--- src/rtl/mult_share_if.sv ---
// Requester-side handshake bundle for the shared multiplier controller.
// Ports (modports):
//   master : requester side  - drives req_valid/req_a/req_b/rsp_ready
//   slave  : controller side - drives req_ready/rsp_valid/rsp_data
// Operand packing: requester i owns bits [i*W +: W] of req_a/req_b.
interface mult_share_if #(
   parameter int NREQ = 3,
   parameter int W    = 5
);
   logic [NREQ-1:0]   req_valid;
   logic [NREQ*W-1:0] req_a;
   logic [NREQ*W-1:0] req_b;
   logic [NREQ-1:0]   req_ready;
   logic [NREQ-1:0]   rsp_valid;
   logic [2*W-1:0]    rsp_data;
   logic [NREQ-1:0]   rsp_ready;

   modport master (
      output req_valid, req_a, req_b, rsp_ready,
      input  req_ready, rsp_valid, rsp_data
   );

   modport slave (
      input  req_valid, req_a, req_b, rsp_ready,
      output req_ready, rsp_valid, rsp_data
   );
endinterface

--- src/rtl/mult_share_ctrl.sv ---
// Shares one combinational WxW multiplier among NREQ requesters.
// A round-robin arbiter accepts one operand pair, launches it on registered
// mul_in1/mul_in2, waits SETTLE cycles for the array to settle, captures
// mul_out and returns it to the owner with a held one-hot rsp_valid.
// Ports:
//   clk, rst_n         clock, async active-low reset
//   bus (slave)        request/response handshakes (see mult_share_if)
//   mul_in1, mul_in2   registered operands to the multiplier
//   mul_out            2W-bit product from the multiplier
//   busy               high whenever an operation is in flight
//   grant_id           index of the current or most recent owner
module mult_share_ctrl #(
   parameter int NREQ   = 3,
   parameter int W      = 5,
   parameter int SETTLE = 2
) (
   input  logic           clk,
   input  logic           rst_n,
   mult_share_if.slave    bus,
   output logic [W-1:0]   mul_in1,
   output logic [W-1:0]   mul_in2,
   input  logic [2*W-1:0] mul_out,
   output logic           busy,
   output logic [2:0]     grant_id
);
   localparam int IW = (NREQ > 1) ? $clog2(NREQ) : 1;
   localparam int CW = (SETTLE > 1) ? $clog2(SETTLE) : 1;

   typedef enum logic [1:0] {IDLE, WAIT, RESP} state_t;

   state_t        state;
   logic [2:0]    last_grant;
   logic [2:0]    win;
   logic          found;
   logic [3:0]    idx;
   logic [CW-1:0] cnt;

   // Round-robin search starting just after the last owner; the first
   // requester found in rotation order wins.
   always_comb begin
      found = 1'b0;
      win   = '0;
      idx   = '0;
      for (int k = 1; k <= NREQ; k++) begin
         idx = {1'b0, last_grant} + 4'(k);
         if (idx >= 4'(NREQ)) idx = idx - 4'(NREQ);
         if (!found && bus.req_valid[idx[IW-1:0]]) begin
            found = 1'b1;
            win   = idx[2:0];
         end
      end
   end

   // Accept strobe is combinational and only offered in IDLE; gated by
   // rst_n so nothing looks accepted while reset is held.
   assign bus.req_ready = (rst_n && state == IDLE && found) ? (NREQ'(1) << win) : '0;

   always_ff @(posedge clk or negedge rst_n) begin
      if (!rst_n) begin
         state         <= IDLE;
         last_grant    <= 3'(NREQ-1);
         grant_id      <= '0;
         mul_in1       <= '0;
         mul_in2       <= '0;
         bus.rsp_data  <= '0;
         bus.rsp_valid <= '0;
         busy          <= 1'b0;
         cnt           <= '0;
      end else begin
         case (state)
            IDLE: begin
               if (found) begin
                  mul_in1    <= bus.req_a[win*W +: W];
                  mul_in2    <= bus.req_b[win*W +: W];
                  grant_id   <= win;
                  last_grant <= win;
                  cnt        <= CW'(SETTLE-1);
                  busy       <= 1'b1;
                  state      <= WAIT;
               end
            end
            WAIT: begin
               if (cnt == '0) begin
                  bus.rsp_data  <= mul_out;
                  bus.rsp_valid <= NREQ'(1) << grant_id;
                  state         <= RESP;
               end else begin
                  cnt <= cnt - 1'b1;
               end
            end
            RESP: begin
               // rsp_valid is one-hot on the owner, so masking with it
               // ignores rsp_ready from everyone else.
               if (|(bus.rsp_ready & bus.rsp_valid)) begin
                  bus.rsp_valid <= '0;
                  busy          <= 1'b0;
                  state         <= IDLE;
               end
            end
            default: state <= IDLE;
         endcase
      end
   end
endmodule
--- src/flat_wrapper.sv ---
// flat-port wrapper written by rule: the top's interface ports become plain ports
module mult_share_ctrl_flat 
#(
   parameter int NREQ   = 3,
   parameter int W      = 5,
   parameter int SETTLE = 2
)
  (clk, rst_n, mul_in1, mul_in2, mul_out, busy, grant_id, bus_req_valid, bus_req_a, bus_req_b, bus_rsp_ready, bus_req_ready, bus_rsp_valid, bus_rsp_data);
  mult_share_if #(.NREQ(NREQ), .W(W)) bus_i ();
  input  logic clk;
  input  logic rst_n;
  output logic [W-1:0] mul_in1;
  output logic [W-1:0] mul_in2;
  input  logic [2*W-1:0] mul_out;
  output logic busy;
  output logic [2:0] grant_id;
  input wire logic [$bits(bus_i.req_valid)-1:0] bus_req_valid;
  input wire logic [$bits(bus_i.req_a)-1:0] bus_req_a;
  input wire logic [$bits(bus_i.req_b)-1:0] bus_req_b;
  input wire logic [$bits(bus_i.rsp_ready)-1:0] bus_rsp_ready;
  output wire logic [$bits(bus_i.req_ready)-1:0] bus_req_ready;
  output wire logic [$bits(bus_i.rsp_valid)-1:0] bus_rsp_valid;
  output wire logic [$bits(bus_i.rsp_data)-1:0] bus_rsp_data;
  assign bus_i.req_valid = bus_req_valid;
  assign bus_i.req_a = bus_req_a;
  assign bus_i.req_b = bus_req_b;
  assign bus_i.rsp_ready = bus_rsp_ready;
  assign bus_req_ready = bus_i.req_ready;
  assign bus_rsp_valid = bus_i.rsp_valid;
  assign bus_rsp_data = bus_i.rsp_data;
  mult_share_ctrl #(.NREQ(NREQ), .W(W), .SETTLE(SETTLE)) u_core (.clk(clk), .rst_n(rst_n), .bus(bus_i), .mul_in1(mul_in1), .mul_in2(mul_in2), .mul_out(mul_out), .busy(busy), .grant_id(grant_id));
endmodule
--- config.mk ---
export PLATFORM = asap7
export DESIGN_NAME = mult_share_ctrl_flat
export DESIGN_NICKNAME = d
export VERILOG_FILES = /design/src/rtl/mult_share_if.sv /design/src/rtl/mult_share_ctrl.sv /design/src/flat_wrapper.sv
export SDC_FILE = /design/constraint.sdc
export NUM_CORES = 1
export LEC_CHECK = 0
export ABC_AREA = 0
export BUFFER_PORTS_ARGS = -buffer_cell BUFx2_ASAP7_75t_R
export CORE_MARGIN = 3
export CORE_UTILIZATION = 50
export CORNER = TC
export DETAILED_ROUTE_END_ITERATION = 10
export MAX_ROUTING_LAYER = M5
export PLACE_DENSITY = 0.91
export SLEW_MARGIN = 0
export SYNTH_ARGS = -nofsm -noshare
export SYNTH_HDL_FRONTEND = slang
export SYNTH_SLANG_ARGS = --single-unit
--- constraint.sdc ---
# times in ps, capacitances in fF
create_clock -name clk -period 374 [get_ports clk]
set_input_delay 18.7 -clock clk [delete_from_list [all_inputs] [get_ports clk]]
set_output_delay 18.7 -clock clk [all_outputs]
set_load 2 [all_outputs]
==> results.cfg, run 1 <==
[die]
die_area_um2 = 177
start_util_pct = 52.6
die_h_um = 13.3
core_area_um2 = 50.8
std_cell_rows = 26
ios = 78
die_w_um = 13.3

[critical_path]
worst_path_max_delay_cell = DFFASRHQNx1
endpoint_kind = output pin
cp-start-kind = flop
path_delay_family = simple AND/OR/NAND/NOR gates
critPathBufInv = 2
path_class = reg2out
critPathArrivalTime_ps = 332
worstPathMaxFanout = 13
critPathRequiredTime_ps = 355
cp_cell_sequence = BUFx3, OAI21x1, AND3x2, AOI21x1, NAND3x2, NOR2x1, AND4x1, BUFx2
slowest_delay_ps = 60

[pwr]
power_frac_seq_pct = 34.1
switching_power_uw = 223
clkPwrFrac_pct = 11.9
ir_drop_uv = 4320
internal-power_uw = 332
sw_frac_of_total_pct = 40.3
p_leak_uw = 0.0251
p_comb_share_pct = 53.9
p_per_area_nw_per_um2 = 15300

[timing]
tightest_slew_ps = 84.5
setup_viol = 0
setup_ws_ps = 23.4
hold_viol = 0
clock.fmax_ghz = 2.85
period_share_pct = 93.7
skew_ps = 4.34
fin_crit_ps = 351
relSlewSlack_pct = 73.6
rsz0062_at_grt = no
fin_tns_setup_ps = 0
whs_ps = 3.08
slew_violations = 0

[grt]
grt_max_degree = 29
grt_pass1_wl_mm = 1.15
first_global_vias = 2180
gr-total-overflow = 0
grt_usage_pct = 6.68

[placed_design]
dp_slack_ps = 63.1
dp_hpwl_um = 620
portBuffers = 77
routabilityCongestion = 0.577
dpl-instance-area_um2 = 33.9

[yosys]
yosys_register_bits = 31
synth_cells = 196
synth.top_cell.area_share_pct = 44.0
avgSynthCellArea_um2 = 0.136
synth_xor_area_share_pct = 0
synth_top_cell_by_area = DFFASRHQNx1
synth_compound_area_share_pct = 24.0
syn_area_um2 = 26.7
synth_comb_area_leader = compound AO/OA/AOI/OAI gates
synth-seq-area-share_pct = 44.0
synthSimpleGateAreaFrac_pct = 19.8
yosys-top-cells-area = DFFASRHQNx1 44%, AO21x1 7.2%, AO221x1 5.5%, INVx1 5.4%, NOR2x1 5.2%
ys_warn_count = 1
synthFlopType = DFFASRHQNx1
synthAdderAreaFrac_pct = 0
synthArstFlopShare_pct = 100
yosysUniqueCellTypes = 30

[drt]
ant_nets = 0
drc = 0
drt-total-wl_um = 782
routedWlPerCell_um = 2.11
vias = 2282
drt_iter0_markers = 83
via_per_inst = 6.15
drt-pass1-iter-count = 4

[clock_tree]
htree_levels = 2
tritoncts = built
cts_sinks = 31
numCtsBuffers = 5
clkLatencyLatePin_ps = 50
clk_pin_slew_ps = 29
clk_path_buf_depth = 2
cts.root.buffer_cell = BUFx2

[cells_and_area]
drive_gt1_share_pct = 44.5
antenna_cells = 0
fin_area_um2 = 36.3
area_delta_synth_final_pct = 36.0
post-route-util_pct = 71.5
final_nets = 367
n_fill_cell = 248

[run_status]
status = completed

[worst_hold_path]
hp-class = in2reg

[job]
drv_cap = 0
## sequential cells by signal, summed over array words and instances, names as in the netlist
signal                cells
u_core.bus.rsp_data      10
u_core.bus.rsp_valid      3
u_core.busy               1
u_core.cnt                1
u_core.grant_id           1
u_core.last_grant         3
u_core.mul_in1            5
u_core.mul_in2            5
u_core.state              2
## synthesized netlist by cell type (all sizes together) (5+ instances only)
master     number
AND2           14
AND3            5
AO21           22
AO221          10
AO32           10
BUF            15
DFFASRHQN      31
INV            36
NOR2           16
OAI21           5
OR2            11
## cells by family after synthesis
family / count (synthesis)
compound gates: 57
buf+inv: 51
simple gates: 56
other cells: 1
flops: 31
## worst reg2reg max path: stages, from the launching register on
cell and delay (ps):
DFFASRHQNx1 78, BUFx3 32, INVx2 10, AND2x2 22, OA21x2 26, OR3x1 57, AO221x1 40, AO32x1 30
## final timing paths
kind / depth (start not counted) / endpoint / slack (ps) / start
min in group asynchronous: 4 / u_core.mul_in2[3] / 13 / rst_n
worst min register to register: 1 / u_core.busy / 57 / u_core.busy
worst min-delay path: 3 / u_core.bus.rsp_data[4] / 3 / mul_out[4]
worst max register to register: 7 / u_core.mul_in1[2] / 74 / u_core.last_grant[1]
max in group asynchronous: 4 / u_core.last_grant[1] / 295 / rst_n
worst max-delay path: 8 / bus_req_ready[1] / 23 / u_core.last_grant[0]
## through the flow
| step | power (uW) | cells |
|---|---|---|
| CTS | 550 | 364 |
| global placement | 478 | 343 |
| detailed placement | 483 | 343 |
| floorplan | 416 | 226 |
| finish | 555 | 371 |
| global route | 577 | 371 |
## layout make-up
class	instances	area, um^2	area share [%]
inverter	36	1.68	4.62
sequential	31	11.8	32.4
tie	31	1.36	3.73
multi-input combinational	113	11.7	32.2
clock buffer	7	0.744	2.05
tap	52	1.52	4.18
timing repair buffer	101	7.57	20.8
## cells in the final DEF, fill, tap and decap left out
| master | instances |
|---|---|
| OR2x2 | 11 |
| AO221x1 | 10 |
| BUFx6f | 1 |
| DFFASRHQNx1 | 31 |
| BUFx8 | 1 |
| AND3x1 | 4 |
| NAND2x1 | 3 |
| OA211x2 | 1 |
| AOI221x1 | 1 |
| INVx1 | 33 |
| AOI211x1 | 1 |
| AOI21x1 | 3 |
| NOR2x1 | 16 |
| AND2x2 | 13 |
| AO22x1 | 1 |
| OAI21x1 | 5 |
| OA21x2 | 3 |
| BUFx2 | 96 |
| NAND3x2 | 1 |
| AO21x1 | 22 |
| AO32x1 | 10 |
| AND3x2 | 1 |
| AND5x1 | 3 |
| INVx6 | 1 |
| BUFx10 | 1 |
| AND4x1 | 2 |
| TIEHIx1 | 31 |
| AND2x4 | 1 |
| BUFx3 | 9 |
| INVx2 | 2 |
| OR3x1 | 1 |
## metal layers
layer	global-route usage, %	wire length, um
M6	-	0
M7	-	0
M4	4.41	142
M2	8.71	226
M3	9.57	342
M5	2.77	70
## power by group through the flow
stage | Combinational (uW) | Clock (uW) | Sequential [uW]
after floorplan | 228 | 0 | 188
after global placement | 280 | 0 | 197
after detailed placement | 285 | 0 | 199
after CTS | 288 | 66.2 | 195
after global routing | 317 | 68.3 | 192
final | 299 | 66.2 | 190
## timing repair
action,CTS,global route
endpoints found under the setup margin,0,3
hold buffers,14,0
gates resized for setup,0,0
endpoints found under the hold margin,14,0
setup buffers,0,7
Power figures use the tool's default switching activity.
==> run 2, diff against run 1 <==
--- a/config.mk
+++ b/config.mk
@@ -5,14 +5,14 @@
 export SDC_FILE = /design/constraint.sdc
 export NUM_CORES = 1
 export LEC_CHECK = 0
-export ABC_AREA = 0
+export ABC_AREA = 1
 export BUFFER_PORTS_ARGS = -buffer_cell BUFx2_ASAP7_75t_R
 export CORE_MARGIN = 3
 export CORE_UTILIZATION = 50
 export CORNER = TC
 export DETAILED_ROUTE_END_ITERATION = 10
 export MAX_ROUTING_LAYER = M5
-export PLACE_DENSITY = 0.91
+export PLACE_DENSITY = 0.89
 export SLEW_MARGIN = 0
 export SYNTH_ARGS = -nofsm -noshare
 export SYNTH_HDL_FRONTEND = slang
==> run 2 against run 1 <==
Compared with the run above:
- sequential power down 2%
- core utilization increased by 1.1 points
- clock skew fell by 0.82 ps
- register-to-register slack worse by 60 ps
- the flow now finishes with violations (setup timing)
- global-route usage about the same
- synthesized area grew 20%
- critical path type unchanged
- wire length up 6.3%
- count of clock-buffer cells in the layout is 1 lower
- highest routed layer unchanged
- die area up 11%
- critical path depth is 2 higher
==> results.cfg, run 2 <==
[run_status]
status = finished with violations
violations = setup timing

[cells_and_area]
final_common_cell = BUFx2
area_delta_synth_final_pct = 36.4
reg_top3 = u_core.bus.rsp_data (10), u_core.mul_in1 (5), u_core.mul_in2 (5)
post-route-util_pct = 72.6
largest_reg_flops = 10
final_cells = 459
antenna_cells = 0
final_cell_mix = 99 x BUFx2, 56 x INVx1, 34 x AOI21x1, 31 x DFFASRHQNx1, 31 x TIEHIx1
drive_gt1_share_pct = 36.2
regMostFlops = u_core.bus.rsp_data
final_nets = 452

[pwr]
ir_drop_uv = 6450
p_leak_uw = 0.0312
p_per_area_nw_per_um2 = 18500

[critical_path]
worstPathMaxFanout = 13
critPathRequiredTime_ps = 355
worst_path_max_delay_cell = DFFASRHQNx1
critPathArrivalTime_ps = 385
endpoint_kind = output pin
crit_top_cell = NOR2x1
path_class = reg2out
path_delay_family = simple AND/OR/NAND/NOR gates
cp-start-kind = flop
worst-r2r-cell-count = 11
critPathBufInv = 1
cp_cell_sequence = NAND2x2, XOR2x1, NOR2x1, OAI21x1, NOR2x1, AOI21x1, AND2x4, NAND2x1, NOR2x2, BUFx3
slowest_delay_ps = 81
path_depth = 10

[yosys]
synth-seq-area-share_pct = 36.8
yosys_register_bits = 31
yosysUniqueCellTypes = 30
synthMostInstantiatedCell = INVx1
ys_warn_count = 1
syn_area_um2 = 31.9
yosys-top-cells-area = DFFASRHQNx1 37%, AOI21x1 12%, NAND2x1 8.2%, NOR2x1 8.2%, INVx1 7.8%
synth_common_cells = 57 x INVx1, 34 x AOI21x1, 31 x DFFASRHQNx1, 30 x NAND2x1, 30 x NOR2x1
synthArstFlopShare_pct = 100
synthFlopType = DFFASRHQNx1
synth_top_cell_by_area = DFFASRHQNx1
avgSynthCellArea_um2 = 0.122
synth.top_cell.area_share_pct = 36.8
synth_cells = 262

[die]
die_h_um = 14.0
start_util_pct = 53.2
die_w_um = 14.0
die_area_um2 = 196
ios = 78
std_cell_rows = 28
core_area_um2 = 60.0

[placed_design]
routabilityCongestion = 0.568
dp_cells = 422
dp_hpwl_um = 677
portBuffers = 77

[timing]
rsz0062_at_grt = yes
relSlewSlack_pct = 55.0
period_share_pct = 108
hold_viol = 0
slew_violations = 0
tightest_slew_ps = 144
fin_tns_setup_ps = -88.2
fin_crit_ps = 404
clock.fmax_ghz = 2.48
setup_viol = 3
whs_ps = 1.25
setup_ws_ps = -29.9
skew_ps = 3.52

[grt]
grt_max_degree = 33
grt_usage_pct = 6.67
grt_pass1_wl_mm = 1.30
first_global_vias = 2516
gr-total-overflow = 0

[clock_tree]
htree_levels = 2
cts.root.buffer_cell = BUFx2
clkLatencyLatePin_ps = 48
tritoncts = built
clk_path_buf_depth = 2
numCtsBuffers = 5
clk_pin_slew_ps = 26
cts_sinks = 31

[drt]
routedWlPerCell_um = 1.81
drc = 0
ant_nets = 0
vias = 2554
drt_iter0_markers = 34
via_per_inst = 5.56
drt-pass1-iter-count = 3
drt-total-wl_um = 831

[worst_hold_path]
hp-class = in2reg
hold_depth = 5

[job]
drv_cap = 0
-- run 2: cell count changes in the layout (fill, tap and decap cells not counted), moves of 12 or more --
cell | before | now
NOR2x1 | 16 | 28
AOI21x1 | 3 | 34
INVx1 | 33 | 56
OAI21x1 | 5 | 18
NAND2x1 | 3 | 29
-- run 2: what timing repair did --
action | in CTS | in global routing
resized for setup | 8 | 3
setup endpoints to repair | 3 | 4
pin swaps | 10 | 7
hold buffers | 15 | 4
setup buffers | 9 | 3
endpoints found under the hold margin | 44 | 4
cloned | 0 | 0
-- run 2: layout make-up --
cell class	count	area, um^2
fillers	321	16.4
multi-input cells	157	16.4
flip-flops and latches	31	11.8
repair buffers	117	9.11
inverters	61	2.89
well taps	56	1.63
tie cells	31	1.36
clock buffers	6	0.437
-- run 2: layer usage --
metal	routed length, um	track usage [%]	up-vias
M7	0	-	-
M6	0	-	0
M5	40	1.84	0
M4	142	3.66	33
M3	372	9.76	161
M2	275	9.91	1309
M1	-	-	1051
-- run 2: power by group --
group          total [uW]  switching (uW)  internal [uW]
Combinational         575             345            231
Sequential            186            26.0            160
Clock                46.1            29.8           16.3
Total                 808             401            407
-- run 2: stage by stage --
stage          total power (uW)  instance area, um^2  worst slack (ps)
2_1_floorplan               631                 33.3              18.3
3_3_place_gp                722                 40.2              3.15
3_5_place_dp                732                 40.2             -6.81
4_1_cts                     806                 42.9             -27.4
5_1_grt                     846                 43.6             -48.1
6_report                    808                 43.6             -29.9
-- run 2: final timing paths --
| check | start | to | slack [ps] |
|---|---|---|---|
| max reg2reg | u_core.last_grant[2] | u_core.mul_in2[3] | 14 |
| min | bus_req_b[14] | u_core.mul_in2[4] | 1 |
| min in group asynchronous | rst_n | u_core.bus.rsp_valid[0] | 6 |
| max in group asynchronous | rst_n | u_core.last_grant[1] | 298 |
| max | u_core.last_grant[2] | bus_req_ready[0] | -30 |
| min reg2reg | u_core.bus.rsp_valid[2] | u_core.bus.rsp_valid[2] | 56 |
-- run 2: cells by family after synthesis --
logic type	after synthesis	synth area share [%]
other	1	0.137
buffers and inverters	73	12.3
AND/OR/NAND/NOR	82	24.5
AO/OA/AOI/OAI	73	25.2
XOR/XNOR	2	1.05
flip-flops	31	36.8
-- run 2: tightest hold or removal path: cells and delay by family --
kind                   cells  cell delay (ps)
AOI/OAI and AO/OA          3               26
buffers and inverters      2               22
